$ cat src/rtl/core_run_pkg.sv
// Shared types and defaults for the core run controller.
// State encoding, parameter defaults and the result index width.
package core_run_pkg;

  localparam int DEF_WIDTH         = 32;
  localparam int DEF_NUM_VECTORS   = 4;
  localparam int DEF_RST_CYCLES    = 5;
  localparam int DEF_STABLE_CYCLES = 16;
  localparam int DEF_MAX_CYCLES    = 2000;
  localparam int IDX_W             = 4;

  typedef enum logic [2:0] {
    IDLE,
    HOLD,
    RUN,
    REPORT,
    FINISH
  } state_t;

endpackage

$ cat src/rtl/core_run_controller_out_stable.sv
// out_stable_detect: registered previous value plus a saturating
// count of consecutive unchanged cycles.
module out_stable_detect
  import core_run_pkg::*;
#(
  parameter int WIDTH         = DEF_WIDTH,
  parameter int STABLE_CYCLES = DEF_STABLE_CYCLES
) (
  input  logic             clk,
  input  logic             rst,
  input  logic             i_clr,
  input  logic [WIDTH-1:0] i_val,
  output logic             o_stable
);

  localparam int CW = $clog2(STABLE_CYCLES);
  localparam logic [CW-1:0] CMAX = CW'(STABLE_CYCLES - 1);

  logic [WIDTH-1:0] r_prev;
  logic [CW-1:0]    r_cnt;

  always_ff @(posedge clk) begin
    if (rst) begin
      r_prev <= '0;
      r_cnt  <= '0;
    end else begin
      r_prev <= i_val;
      if (i_clr || i_val != r_prev)
        r_cnt <= '0;
      else if (r_cnt != CMAX)
        r_cnt <= r_cnt + 1'b1;
    end
  end

  assign o_stable = (r_cnt == CMAX);

endmodule

$ cat src/rtl/core_run_controller.sv
// Runs a core under test over a set of vectors and checks results.
// Define RUN_TIMEOUT_EN to bound each run by MAX_CYCLES.
module core_run_controller
  import core_run_pkg::*;
#(
  parameter int WIDTH         = DEF_WIDTH,
  parameter int NUM_VECTORS   = DEF_NUM_VECTORS,
  parameter int RST_CYCLES    = DEF_RST_CYCLES,
  parameter int STABLE_CYCLES = DEF_STABLE_CYCLES,
  parameter int MAX_CYCLES    = DEF_MAX_CYCLES
) (
  input  logic                         clk,
  input  logic                         rst,
  input  logic                         start,
  input  logic [NUM_VECTORS*WIDTH-1:0] sw_vec,
  input  logic [NUM_VECTORS*WIDTH-1:0] exp_vec,
  output logic                         core_rst,
  output logic [WIDTH-1:0]             core_sw,
  input  logic [WIDTH-1:0]             core_out,
  output logic                         busy,
  output logic                         result_valid,
  output logic [WIDTH-1:0]             result,
  output logic [IDX_W-1:0]             result_idx,
  output logic                         done,
  output logic                         pass,
  output logic [NUM_VECTORS-1:0]       fail_mask
);

  localparam int HCW = $clog2(RST_CYCLES + 1);
  localparam logic [IDX_W-1:0] LAST = IDX_W'(NUM_VECTORS - 1);

  state_t r_state;
  state_t w_next;

  logic [HCW-1:0]         r_hcnt;
  logic [IDX_W-1:0]       r_idx;
  logic [WIDTH-1:0]       r_sw;
  logic [WIDTH-1:0]       r_result;
  logic [NUM_VECTORS-1:0] r_fail;
  logic                   r_pass;
  logic                   r_to;

  logic             w_clr;
  logic             w_stable;
  logic             w_timeout;
  logic             w_hold_end;
  logic             w_mismatch;
  logic [WIDTH-1:0] w_exp;

  assign w_clr = (r_state != RUN);

  out_stable_detect #(
    .WIDTH        (WIDTH),
    .STABLE_CYCLES(STABLE_CYCLES)
  ) u_stable (
    .clk     (clk),
    .rst     (rst),
    .i_clr   (w_clr),
    .i_val   (core_out),
    .o_stable(w_stable)
  );

`ifdef RUN_TIMEOUT_EN
  localparam int TCW = $clog2(MAX_CYCLES + 1);
  localparam logic [TCW-1:0] TMAX = TCW'(MAX_CYCLES - 1);

  logic [TCW-1:0] r_tcnt;

  always_ff @(posedge clk) begin
    if (rst || w_clr)
      r_tcnt <= '0;
    else if (r_tcnt != TMAX)
      r_tcnt <= r_tcnt + 1'b1;
  end

  assign w_timeout = (r_tcnt == TMAX);
`else
  logic w_unused_max;
  assign w_unused_max = MAX_CYCLES[0];
  assign w_timeout    = 1'b0;
`endif

  assign w_hold_end = (r_hcnt == HCW'(RST_CYCLES - 1));
  assign w_exp      = exp_vec[int'(r_idx) * WIDTH +: WIDTH];
  assign w_mismatch = (r_result != w_exp) || r_to;

  always_ff @(posedge clk) begin
    if (rst) r_state <= IDLE;
    else     r_state <= w_next;
  end

  always_comb begin
    w_next       = r_state;
    core_rst     = 1'b0;
    busy         = 1'b1;
    result_valid = 1'b0;
    done         = 1'b0;
    unique case (r_state)
      IDLE: begin
        busy     = 1'b0;
        core_rst = 1'b1;
        if (start) w_next = HOLD;
      end
      HOLD: begin
        core_rst = 1'b1;
        if (w_hold_end) w_next = RUN;
      end
      RUN: begin
        if (w_stable || w_timeout) w_next = REPORT;
      end
      REPORT: begin
        result_valid = 1'b1;
        w_next = (r_idx == LAST) ? FINISH : HOLD;
      end
      FINISH: begin
        done   = 1'b1;
        w_next = IDLE;
      end
      default: w_next = IDLE;
    endcase
  end

  always_ff @(posedge clk) begin
    if (rst) begin
      r_hcnt   <= '0;
      r_idx    <= '0;
      r_sw     <= '0;
      r_result <= '0;
      r_fail   <= '0;
      r_pass   <= 1'b0;
      r_to     <= 1'b0;
    end else begin
      unique case (r_state)
        IDLE: begin
          if (start) begin
            r_hcnt <= '0;
            r_idx  <= '0;
            r_fail <= '0;
            r_pass <= 1'b0;
            r_sw   <= sw_vec[WIDTH-1:0];
          end
        end
        HOLD: begin
          r_hcnt <= w_hold_end ? '0 : r_hcnt + 1'b1;
        end
        RUN: begin
          // Stability takes priority over a coincident timeout
          if (w_stable || w_timeout) begin
            r_result <= core_out;
            r_to     <= w_timeout && !w_stable;
          end
        end
        REPORT: begin
          r_fail <= r_fail | (NUM_VECTORS'(w_mismatch) << r_idx);
          if (r_idx != LAST) begin
            r_idx <= r_idx + 1'b1;
            r_sw  <= sw_vec[int'(r_idx + 1'b1) * WIDTH +: WIDTH];
          end
        end
        FINISH: begin
          r_pass <= ~|r_fail;
        end
        default: ;
      endcase
    end
  end

  assign core_sw    = r_sw;
  assign result     = r_result;
  assign result_idx = r_idx;
  assign pass       = r_pass;
  assign fail_mask  = r_fail;

endmodule

$ cat config.mk
export PLATFORM = asap7
export DESIGN_NAME = core_run_controller
export DESIGN_NICKNAME = d
export VERILOG_FILES = /design/src/rtl/core_run_pkg.sv /design/src/rtl/core_run_controller_out_stable.sv /design/src/rtl/core_run_controller.sv
export SDC_FILE = /design/constraint.sdc
export NUM_CORES = 1
export LEC_CHECK = 0
export ABC_AREA = 1
export BUFFER_PORTS_ARGS = -buffer_cell BUFx2_ASAP7_75t_R
export CORE_UTILIZATION = 52
export CORNER = WC
export CTS_CLUSTER_DIAMETER = 10
export DETAILED_ROUTE_END_ITERATION = 8
export GPL_TIMING_DRIVEN = 0
export MAX_ROUTING_LAYER = M5
export PLACE_DENSITY = 0.83
export SLEW_MARGIN = 15
export SYNTH_ARGS = -nofsm -noshare
export SYNTH_HDL_FRONTEND = slang
export SYNTH_SLANG_ARGS = --single-unit
$ cat constraint.sdc
# times in ps, capacitances in fF
create_clock -name clk -period 494 [get_ports clk]
set_input_delay 98.8 -clock clk [delete_from_list [all_inputs] [get_ports clk]]
set_output_delay 98.8 -clock clk [all_outputs]
set_load 1 [all_outputs]
# Word level (Yosys, flattened, before mapping)
# Cells that the tools add are included.
totals:
  mem_count: 0
  wordCells: 69
  latch_bits: 0
  output_inout_bits: 77
  inputBits: 291
  rom_bits: 0
  ram_bits: 0
  regBits: 115
classes:
  n_reduce_logical: 15
  n_shift: 3
  add_sub_neg: 4
  bitwise_logic: 1
  n_eq_ne: 16
  magnitude_cmp: 0
  n_mux: 21
  multipliers: 0
  div_mod_pow: 0
op_table:
  columns: ["op", "count"]
  rows:
  - ["$shiftx A128 B10 Y32", 1]
  - ["$shiftx A128 B11 Y32", 1]
  - ["$mux W32", 2]
  - ["$ne A32 B32 Y1", 2]
  - ["$pmux W32 S2", 1]
  - ["$mux W3", 6]
  - ["$pmux W4 S2", 2]
  - ["$pmux W3 S4", 1]
  - ["$add A4 B1 Y4 const B", 2]
  - ["$mux W4", 2]
  - ["$ne A2 B2 Y1 const B", 4]
  - ["$reduce_and A2 Y1", 4]
  - ["$eq A3 B2 Y1 const B", 2]
  - ["$eq A3 B3 Y1 const B", 2]
  - ["$pmux W3 S2", 1]
  - ["$reduce_and A3 Y1", 2]
  - ["$reduce_bool A2 Y1", 3]
  - ["$add A4 B1 Y5 const B", 1]
  - ["$mux W1", 5]
  - ["$eq A4 B2 Y1 const B", 1]
  - ["$eq A4 B4 Y1 const B", 1]
  - ["$ne A4 B2 Y1 const B", 1]
  - ["$ne A4 B4 Y1 const B", 1]
  - ["$or A4 B4 Y4", 1]
  - ["other kinds (10)", 11]

# Depth between registers and ports, before layout
# Gate-level depths: netlist of the first run.
logic_depth:
  depth_word: 5
  mapped_depth: 14
  ltp_nobuf: 12

# Cells and area by module
# Synthesis of the first run repeated with hierarchy kept, for this count alone.
unflattened:
  hier_cells: 1095
  hier_area_um2: 126.569
by_module_without_submodules:
  columns: ["mod", "seq_area_each_um2", "area_each_um2", "instances", "cells_each"]
  rows:
  - ["core_run_controller", 23.036, 100.821, 1, 895]
  - ["out_stable_detect", 10.498, 25.748, 1, 200]

# Worst setup path before layout of the first run
# No wires, ideal clock.
synth_path:
  path_kind: "register to register"
  startpoint: "register r_idx[0] (netlist: result_idx[0])"
  endpoint: "register r_fail[0] (netlist: fail_mask[0])"
  slack_ps: 38.2
  synth_period_minus_slack_ps: 455.8
  stages_incl_launch_ff: 15
  setup_ps: 29.9
  arrival_time_ps: 425.9
  path_buffers: 3
  required_time_ps: 464.1
  path_cell_list: "DFFHQNx1 BUFx6f BUFx12f BUFx12f OAI21x1 NOR2x1 OAI21x1 XOR2x2 NAND2x1 NOR2x1 NAND2x1 NOR2x2 AOI21x1 NAND2x1 AOI21x1"
synth_between:
  elab_chain_cells: 5
synth_rtl:
  columns: ["item", "line", "text"]
  rows:
  - ["start: declaration", "core_run_controller.sv:36", "logic [IDX_W-1:0] r_idx;"]
  - ["start signal: assignment", "core_run_controller.sv:156", "r_idx <= r_idx + 1'b1;"]
  - ["$shiftx A128 B10 Y32", "core_run_controller.sv:84", "assign w_exp = exp_vec[int'(r_idx) * WIDTH +: WIDTH];"]
  - ["$ne A32 B32 Y1", "core_run_controller.sv:85", "assign w_mismatch = (r_result != w_exp) || r_to;"]
  - ["$shl A1 B4 Y4 *", "core_run_controller.sv:154", "r_fail <= r_fail | (NUM_VECTORS'(w_mismatch) << r_idx);"]
  - ["$or A4 B4 Y4 *", "core_run_controller.sv:154", null]
  - ["$pmux W4 S2 *", "core_run_controller.sv:133", "unique case (r_state)"]
  - ["end signal: assignment", "core_run_controller.sv:154", null]
  - ["end: declaration", "core_run_controller.sv:39", "logic [NUM_VECTORS-1:0] r_fail;"]
# Every way passes the cells marked *; elsewhere a longest branch is shown, timed or not.
# A chain may end at the register's enable or synchronous reset.

# Final worst setup path of the first run
layout_path:
  startpoint: "register r_idx[0] (netlist: result_idx[0])"
  endpoint: "register r_fail[2] (netlist: fail_mask[2])"
# The elaborated chain is that of the path after synthesis.

==> results of run 1 <==
kinds of logic after synthesis:
logic type	Yosys count	synth area share [%]
AO/OA/AOI/OAI	278	25.7
XOR/XNOR	42	5.26
buffers and inverters	267	13.8
flip-flops	115	26.2
AND/OR/NAND/NOR	422	29.1
sequential cells by signal, indices dropped and copies added, names as in the netlist:
name and count:
pass 1, u_stable.r_cnt 4, result_idx 4, fail_mask 4, r_hcnt 3, result 32
r_state 3, u_stable.r_prev 32, core_sw 32
worst min-delay path, stage by stage:
cell	delay [ps]
BUFx2	26
INVx1	18
NOR2x1	15
metrics by stage:
| stage | utilization [%] | hold WS, ps |
|---|---|---|
| 6_report | 69.4 | 7.87 |
| 5_1_grt | 69.4 | 7.08 |
| 4_1_cts | 68.7 | 10.5 |
| 3_5_place_dp | 65.6 | 83.2 |
| 3_3_place_gp | 65.6 | 83.2 |
| 2_1_floorplan | - | 80.0 |
synth_stat cells, drive strengths merged:
master and count:
OAI21 65, AND2 10, AOI211 1, OA22 20, AO22 9, NAND2 199, BUF 106, NAND3 2
OA211 34, INV 161, OA21 23, OR3 3, AOI21 72, NOR2 128, OR4 4, DFFHQN 115
AND5 3, OAI22 5, AND4 2, AND3 8, XNOR2 2, XOR2 40, AOI221 1, AOI22 6
AO21 10, OR2 63, AO32 32
worst max path at each step:
stage	start	end	slack, ps	depth (start not counted)
global route	result_idx[0]	fail_mask[0]	-15	14
finish	result_idx[0]	fail_mask[2]	-3	13
CTS	result_idx[0]	fail_mask[0]	0.5	14
detailed placement	result_idx[0]	fail_mask[0]	-2	14
floorplan	result_idx[0]	fail_mask[0]	38	14
global placement	result_idx[0]	fail_mask[0]	-2	14
report_power, final:
group          total [W]  internal [W]  switching (W)
combinational   0.000411      0.000200       0.000210
sequential      0.000264      0.000253      0.0000113
clock           0.000274      0.000166       0.000108
final cells by class:
type	count	area (um^2)	area share [%]
inverters	161	7.19	4.30
flip-flops and latches	115	33.5	20.0
well taps	114	3.32	1.99
clock buffers	21	4.56	2.73
plain buffers	105	10.9	6.54
multi-input cells	742	77.2	46.2
repair buffers	380	28.3	16.9
clock inverters	11	2.25	1.34
routing by layer:
metal  vias up  share of wire (%)  global-route usage, %  routed length [um]
M7           -                  0                      -                   0
M6           0                  0                      -                   0
M5           0                6.0                   5.40                 227
M4         203                 14                   6.25                 545
M3         899                 46                   27.8                1730
M2        5764                 34                   30.0                1290
M1        4365                  -                      -                   -
what timing repair did:
| action | 4_1_cts | 5_1_grt |
|---|---|---|
| setup endpoints to repair | 15 | 13 |
| resized for setup | 8 | 17 |
| gates cloned | 1 | 6 |
| pin swaps | 2 | 46 |
| setup buffers | 2 | 5 |
==> summary.txt, run 1 <==
Clock network
  • Root Buffer: BUFx4
  • CTS buffer count: 17
  • CTS clock-pin slew for the worst setup and hold paths: ~23 ps
  • CTS tree: built
  • Clock Tree Buf Depth: 2
  • Hold_buf cts: 0
  • Max H-tree Level: 4
  • Clk Latency, worst-skew pair: around 130 ps
  • CTS Sinks: around 120

Die
  • Initial cell density of the core: 53.2%
  • Die width: roughly 18 um
  • Site Rows: 57
  • Die ar.: ~310 um^2
  • Die Ht: 17.7 um
  • Core box area: between 200 and 250 um^2
  • I/O Pins: approximately 370

STA
  • Worst Clk Skew: between 15 and 20 ps
  • Slew Limit Fails: 0
  • Final hold viol count: 0
  • Setup TNS: -2.69 ps
  • Slew margin rel.: about 64%
  • RSZ-0062 raised after global routing: true
  • Period minus WS final: between 400 and 500 ps
  • Setup WS post-layout: -2.51 ps
  • Period utilization: 101%
  • Final setup violating endpoints: 2
  • Worst-margin pin slew: between 100 and 150 ps
  • Maximum clock rate: 2010 MHz

Synth
  • Post-synth top area share: between 20% and 30%
  • YS warnings: 1
  • Netlist area before placement: 128 um^2
  • Largest area contributor in the netlist: DFFHQNx1
  • Syn Nets: about 1400
  • Largest cells by area after synthesis: DFFHQNx1 26%, NAND2x1 14%, NOR2x1 8.7%
  • Mapped Cells: ~1100
  • Register area share after synthesis: a little over a quarter
  • Distinct cells, synth: 35
  • Post-synthesis register bit count: 115
  • Syn_area_per_cell: between 0.1 and 0.15 um^2

Setup path
  • Crit start category: register
  • CP Max Fanout: 5
  • CP Buf/Inv Count: 3
  • CP Data Required Time: about 600 ps
  • Cell family with most CP delay: simple AND/OR/NAND/NOR gates
  • CP cell instances: BUFx6f -> BUFx12f -> BUFx4f -> OAI21x1 -> NOR2x1 -> OAI21x1 -> XOR2x2 -> NAND2x1 -> NOR2x1 -> NAND2x1 -> NOR2x2 -> AO21x1 -> AOI21x1
  • R2r worst-path depth: 13
  • Crit. End Element: register
  • Max stage delay cell, worst path: DFFHQNx1
  • Register-to-register setup slack: -3 ps
  • CP arrival: just under 600 ps
  • CP Class: register to register
  • Reg2reg start: result_idx[0]
  • Slowest stage delay, CP: ~80 ps
  • R2R Path End: fail_mask[2]

Place
  • Dpl hpwl: between 3000 and 4000 um
  • RD Place Congestion: approximately 0.69
  • PortBufs: roughly 370
  • Placed cells: about 1600
  • Place WS: -2.03 ps
  • DP Area: ~160 um^2

Power and ir drop
  • Leakage power: about 2200 nW
  • VDD IR max: ~2.9 mV
  • PwrDens: 5680 nW/um^2
  • Pwr Total: around 0.00095 W

Run
  • Max cap viols: 0

Min path
  • Critical hold path startpoint: core_out[9]
  • Worst hold path depth: 3
  • Worst Hold Endpoint: u_stable.r_prev[9]
  • HP Class: input pin to register

GRT
  • Total Routing Usage GR: approximately 18%
  • First-pass GRT wire length: around 5600 um
  • Vias in the first global route: 10500
  • Total grt overflow: 0
  • Largest net degree at the start of global routing: 20

Route
  • Wire per inst: approximately 2.3 um
  • Avg Vias per Cell: a little under 7
  • DRT iter0 DRCs: ~150
  • Residual DRC: 0
  • Routed Antenna Nets: 0
  • First drt pass iteration count: 4
  • Routed vias: roughly 11000
  • Final WL: around 3800 um

Finish
  • Most frequent cells in the layout: 446 x BUFx2, 196 x NAND2x1, 158 x INVx1
  • Post-layout net count: 1813
  • Commonest non-fill, non-tap cell in the layout: BUFx2
  • Share of cells above drive strength 1: a little under half
  • Fin cells: 1649
  • Area growth, synth to finish: 30.5%
  • Ant diodes: 0
  • Number of fill cells: about 1300
  • Post-route cell area: about 170 um^2

Run status
  • Status: complete, but fails checks
  • Failing checks: negative setup slack
Power figures use the tool's default switching activity.
==> inputs of run 2 (changes only) <==
--- a/config.mk
+++ b/config.mk
@@ -14,6 +14,7 @@
 export GPL_TIMING_DRIVEN = 0
 export MAX_ROUTING_LAYER = M5
 export PLACE_DENSITY = 0.83
+export SKIP_CTS_REPAIR_TIMING = 1
 export SLEW_MARGIN = 15
 export SYNTH_ARGS = -nofsm -noshare
 export SYNTH_HDL_FRONTEND = slang
==> summary.txt, run 2 (same netlist as run 1, synthesis figures left out) <==
Clock network
  • Clock Tree Buf Depth: 2 (unchanged)
  • Root Buffer: BUFx4
  • CTS Sinks: 115 (unchanged)
  • CTS tree: built
  • Clk Latency, worst-skew pair: 126 ps (-5 ps)
  • Max H-tree Level: 4 (unchanged)
  • CTS buffer count: 17 (unchanged)
  • CTS clock-pin slew for the worst setup and hold paths: 23 ps (about the same)

Min path
  • HP Class: input pin to register
  • Critical hold path startpoint: core_out[9]
  • Worst Hold Endpoint: u_stable.r_prev[9]
  • Worst hold path depth: 3 (unchanged)

Setup path
  • Reg2reg start: result_idx[0]
  • Max stage delay cell, worst path: DFFHQNx1
  • CP Launch Point: result_idx[0]
  • R2r worst-path depth: 14 (+1)
  • Cell family with most CP delay: simple AND/OR/NAND/NOR gates
  • CP Buf/Inv Count: 3 (unchanged)
  • CP most frequent cell: NAND2x1
  • R2R Path End: fail_mask[0]
  • CP Data Required Time: 591 ps (about the same)
  • Crit. End Element: register
  • Crit start category: register
  • CP Max Fanout: 10 (+5)
  • Register-to-register setup slack: -0.4 ps (+2 ps)
  • CP Class: register to register
  • CP cell instances: BUFx6f -> BUFx12f -> BUFx12f -> OAI21x1 -> NOR2x1 -> OAI21x1 -> XOR2x2 -> NAND2x1 -> NOR2x1 -> NAND2x1 -> NOR2x2 -> AOI21x1 -> NAND2x1 -> AOI21x1
  • Slowest stage delay, CP: 80 ps (about the same)
  • CP arrival: 591 ps (about the same)

Finish
  • Share of cells above drive strength 1: 46.6% (about the same)
  • Number of fill cells: 1344 (+0.15%)
  • Most frequent cells in the layout: 445 x BUFx2, 195 x NAND2x1, 158 x INVx1
  • Post-route cell area: 166 um^2 (-0.49%)
  • Commonest non-fill, non-tap cell in the layout: BUFx2
  • Ant diodes: 0 (unchanged)
  • Post-layout net count: 1808 (-0.28%)
  • Area growth, synth to finish: 29.9%

STA
  • Slew Limit Fails: 0 (unchanged)
  • Min Hold Slack: 12.3 ps (+4.44 ps)
  • Final setup violating endpoints: 2 (unchanged)
  • Period minus WS final: 494 ps (-2.11 ps)
  • Final hold viol count: 0 (unchanged)
  • Worst Clk Skew: 11.1 ps (-5.67 ps)
  • Maximum clock rate: 2020 MHz (+0.43%)
  • RSZ-0062 raised after global routing: true
  • Worst-margin pin slew: 119 ps (+2.56 ps)
  • Period utilization: 100% (-0.43 points)
  • Slew margin rel.: 62.9% (-0.80 points)
  • Setup WS post-layout: -0.400 ps (+2.11 ps)

Place
  • RD Place Congestion: 0.687 (unchanged)
  • Dpl hpwl: 3140 um (unchanged)
  • PortBufs: 366 (unchanged)
  • DP Area: 158 um^2 (unchanged)

Route
  • Wire per inst: 2.28 um (-1.0%)
  • Routed vias: 11200 (-0.70%)
  • Residual DRC: 0 (unchanged)
  • Final WL: 3740 um (-1.3%)
  • Routed Antenna Nets: 0 (unchanged)
  • First drt pass iteration count: 4 (unchanged)
  • Avg Vias per Cell: 6.78 (-0.40%)
  • DRT iter0 DRCs: 146 (-4.6%)

Power and ir drop
  • Leakage power: 2210 nW (-0.98%)
  • PwrDens: 5660 nW/um^2 (-0.34%)
  • Pwr Total: 0.000942 W (-0.83%)
  • VDD IR max: 2.90 mV (-0.22%)

GRT
  • Largest net degree at the start of global routing: 17 (-15%)
  • First-pass GRT wire length: 5580 um (-0.14%)
  • Vias in the first global route: 10500 (-0.18%)
  • Total Routing Usage GR: 18.4% (about the same)
  • Total grt overflow: 0 (unchanged)

Die
  • Die ar.: 313 um^2 (unchanged)
  • Core box area: 241 um^2 (unchanged)
  • I/O Pins: 368 (unchanged)
  • Initial cell density of the core: 53.2% (unchanged)
  • Die Ht: 17.7 um (unchanged)
  • Die width: 17.7 um (unchanged)
  • Site Rows: 57 (unchanged)

Run
  • Max cap viols: 0 (unchanged)

Run status
  • Failing checks: negative setup slack
  • Status: complete, but fails checks
[run 2: cell type report]
class	instances	area (um^2)	area share [%]
tap	114	3.32	2.00
buffer	106	10.9	6.58
inverter	161	7.20	4.33
sequential	115	33.5	20.1
clock buffer	21	4.56	2.74
clock inverter	11	2.25	1.35
timing repair buffer	374	27.4	16.4
multi-input combinational	742	77.3	46.4
[run 2: worst max path at each step]
stage | to | slack (ps) | cells past startpoint
after floorplan | fail_mask[0] | 38 | 14
after global placement | fail_mask[0] | -2 | 14
after detailed placement | fail_mask[0] | -2 | 14
after CTS | result_idx[1] | -37 | 6
after global routing | fail_mask[0] | -16 | 14
final | fail_mask[0] | -0.4 | 14
[run 2: power by group]
part           switching [W]  internal (W)
combinational       0.000207      0.000194
clock               0.000109      0.000166
sequential         0.0000118      0.000253
total               0.000327      0.000613
[run 2: per-stage QoR]
step	worst slack, ps	setup TNS [ps]	util, %	cells
after floorplan	38.2	0	-	1124
after global placement	-2.01	-4.56	65.6	1604
after detailed placement	-2.03	-4.85	65.6	1604
after CTS	-37.4	-105	68.5	1636
after global routing	-16.1	-54.0	69.1	1644
final	-0.400	-0.537	69.1	1644
[run 2: worst register-to-register path, delay by kind of cell, from the launching register on]
family	cells	stage delay, ps
buffers and inverters	3	106
DFF	1	80
AOI/OAI and AO/OA	4	96
and+or+nand+nor	6	136
xor gates and xnor gates	1	52
[run 2: layer usage]
metal	track usage [%]	vias to the layer above	wire length (um)
M1	-	4355	-
M5	5.40	0	230
M7	-	-	0
M6	-	0	0
M3	27.7	853	1700
M4	6.36	211	521
M2	29.9	5733	1290
==> inputs of run 3 (changes only) <==
--- a/config.mk
+++ b/config.mk
@@ -13,7 +13,7 @@
 export DETAILED_ROUTE_END_ITERATION = 8
 export GPL_TIMING_DRIVEN = 0
 export MAX_ROUTING_LAYER = M5
-export PLACE_DENSITY = 0.83
+export PLACE_DENSITY = 0.93
 export SKIP_CTS_REPAIR_TIMING = 1
 export SLEW_MARGIN = 15
 export SYNTH_ARGS = -nofsm -noshare
==> constraint.sdc (replaced) <==
# times in ps, capacitances in fF
create_clock -name clk -period 494 [get_ports clk]
set_input_delay 98.8 -clock clk [delete_from_list [all_inputs] [get_ports clk]]
set_output_delay 98.8 -clock clk [all_outputs]
set_load 2 [all_outputs]
==> summary.txt, run 3 (same netlist as run 1, synthesis figures left out) <==
Run
  • Max cap viols: 0 (unchanged)

STA
  • Worst-margin pin slew: 113 ps (-5.88 ps)
  • Final hold viol count: 0 (unchanged)
  • Final setup violating endpoints: 4 (+2)
  • Slew margin rel.: 64.7% (+1.8 points)
  • Period minus WS final: 498 ps (+3.11 ps)
  • Slew Limit Fails: 0 (unchanged)
  • Setup TNS: -12.0 ps (-11.4 ps)
  • RSZ-0062 raised after global routing: true
  • Setup WS post-layout: -3.51 ps (-3.11 ps)
  • Maximum clock rate: 2010 MHz (-0.62%)
  • Period utilization: 101% (+0.63 points)
  • Worst Clk Skew: 12.6 ps (+1.48 ps)

Clock network
  • Root Buffer: BUFx4
  • CTS clock-pin slew for the worst setup and hold paths: 27 ps (+3 ps)
  • Clk Latency, worst-skew pair: 129 ps (+3 ps)
  • Max H-tree Level: 4 (unchanged)
  • CTS Sinks: 115 (unchanged)
  • CTS tree: built
  • Clock Tree Buf Depth: 2 (unchanged)
  • CTS buffer count: 17 (unchanged)

Power and ir drop
  • Combinational power share: 44.4% (+1.6 points)
  • Clock Power Share: 28.1% (-1.0 points)
  • Reg power frac: 27.6% (-0.5 points)
  • Sw frac: 36.8% (+2.1 points)
  • Leakage power: 2270 nW (+2.4%)
  • Pwr Total: 0.000959 W (+1.8%)
  • PwrDens: 5680 nW/um^2 (+0.32%)
  • Design internal power: 0.000604 W (-1.5%)
  • Psw: 0.000353 W (+7.8%)
  • VDD IR max: 2.23 mV (-23%)

Place
  • Dpl hpwl: 3130 um (-0.29%)
  • PortBufs: 366 (unchanged)
  • DP Area: 158 um^2 (unchanged)
  • RD Place Congestion: 0.691 (+0.63%)
  • Placed cells: 1604 (unchanged)

Finish
  • Commonest non-fill, non-tap cell in the layout: BUFx2
  • Area growth, synth to finish: 31.8%
  • Ant diodes: 0 (unchanged)
  • Post-route cell area: 169 um^2 (+1.5%)
  • Fin cells: 1649 (+0.30%)
  • Most frequent cells in the layout: 445 x BUFx2, 196 x NAND2x1, 158 x INVx1
  • Share of cells above drive strength 1: 46.6% (about the same)
  • Post-layout net count: 1813 (+0.28%)

Setup path
  • R2R Path End: fail_mask[0]
  • CP cell instances: BUFx6f -> BUFx6f -> BUFx6f -> OAI21x1 -> NOR2x1 -> OAI21x1 -> XOR2x2 -> NAND2x1 -> NOR2x1 -> NAND2x1 -> NOR2x2 -> AOI21x1 -> NAND2x1 -> AOI21x1
  • Crit start category: register
  • R2r worst-path depth: 14 (unchanged)
  • CP Launch Point: result_idx[0]
  • Slowest stage delay, CP: 80 ps (about the same)
  • CP Class: register to register
  • Register-to-register setup slack: -4 ps (-3 ps)
  • CP arrival: 595 ps (+4 ps)
  • Cell family with most CP delay: simple AND/OR/NAND/NOR gates
  • Reg2reg start: result_idx[0]
  • Crit. End Element: register
  • CP Data Required Time: 592 ps (about the same)
  • CP Max Fanout: 5 (-5)
  • CP Buf/Inv Count: 3 (unchanged)
  • Max stage delay cell, worst path: DFFHQNx1
  • Critical Path Stages: 14 (unchanged)
  • Critical Path End: fail_mask[0]

Route
  • Wire per inst: 2.33 um (+2.4%)
  • Routed vias: 11400 (+1.9%)
  • First drt pass iteration count: 4 (unchanged)
  • Residual DRC: 0 (unchanged)
  • Avg Vias per Cell: 6.89 (+1.6%)
  • Routed Antenna Nets: 0 (unchanged)
  • DRT iter0 DRCs: 173 (+18%)
  • Final WL: 3850 um (+2.8%)

Die
  • Initial cell density of the core: 53.2% (unchanged)
  • Die width: 17.7 um (unchanged)
  • I/O Pins: 368 (unchanged)
  • Die ar.: 313 um^2 (unchanged)
  • Die Ht: 17.7 um (unchanged)
  • Core box area: 241 um^2 (unchanged)
  • Site Rows: 57 (unchanged)

GRT
  • Largest net degree at the start of global routing: 17 (unchanged)
  • Total grt overflow: 0 (unchanged)
  • Total Routing Usage GR: 18.6% (+0.18 points)
  • First-pass GRT wire length: 5680 um (+1.8%)
  • Vias in the first global route: 10900 (+3.7%)

Run status
  • Status: complete, but fails checks
  • Failing checks: negative setup slack

Min path
  • HP Class: input pin to register
==> run 3: worst min path at each step <==
stage	startpoint	to	slack, ps	cells past startpoint
global placement	fail_mask[3]	fail_mask[3]	84	1
global route	core_out[19]	u_stable.r_prev[19]	5	3
detailed placement	fail_mask[0]	fail_mask[0]	86	1
finish	core_out[19]	u_stable.r_prev[19]	6	3
floorplan	fail_mask[1]	fail_mask[1]	80	1
CTS	core_out[19]	u_stable.r_prev[19]	9	3
==> run 3: layer usage <==
metal	routed length [um]	vias to the layer above	GRT usage [%]
M2	1230	5785	28.9
M6	0	0	-
M4	595	198	7.06
M1	-	4365	-
M5	193	0	4.69
M3	1820	1014	29.2
M7	0	-	-
==> run 3: worst reg2reg max path: stages (launching register included) <==
cell	delay, ps
DFFHQNx1	80
BUFx6f	42
BUFx6f	36
BUFx6f	32
OAI21x1	22
NOR2x1	20
OAI21x1	28
XOR2x2	51
NAND2x1	23
NOR2x1	21
NAND2x1	31
NOR2x2	27
AOI21x1	23
NAND2x1	17
AOI21x1	18
==> run 3: through the flow <==
step                      utilization [%]  setup slack [ps]  hold WS, ps
after CTS                            68.8             -55.2         9.25
after detailed placement             65.6             -7.57         86.1
after global routing                 70.1             -23.0         4.63
after floorplan                         -              38.2         80.0
after global placement               65.6             -5.15         83.7
final                                70.1             -3.51         5.91
==> run 3: power by group through the flow <==
stage / clock network, W / logic, W / registers (W)
2_1_floorplan: 0 / 0.000311 / 0.000270
3_3_place_gp: 0 / 0.000399 / 0.000271
3_5_place_dp: 0 / 0.000402 / 0.000272
4_1_cts: 0.000269 / 0.000405 / 0.000265
5_1_grt: 0.000278 / 0.000442 / 0.000265
6_report: 0.000269 / 0.000425 / 0.000264
==> run 3: cell type report <==
type / instances / area [um^2]
clock inverter: 14 / 3.91
sequential: 115 / 33.5
tap: 114 / 3.32
timing repair buffer: 379 / 28.4
buffer: 106 / 11.5
clock buffer: 18 / 3.81
multi-input combinational: 742 / 77.2
inverter: 161 / 7.19
fill: 1131 / 72.1
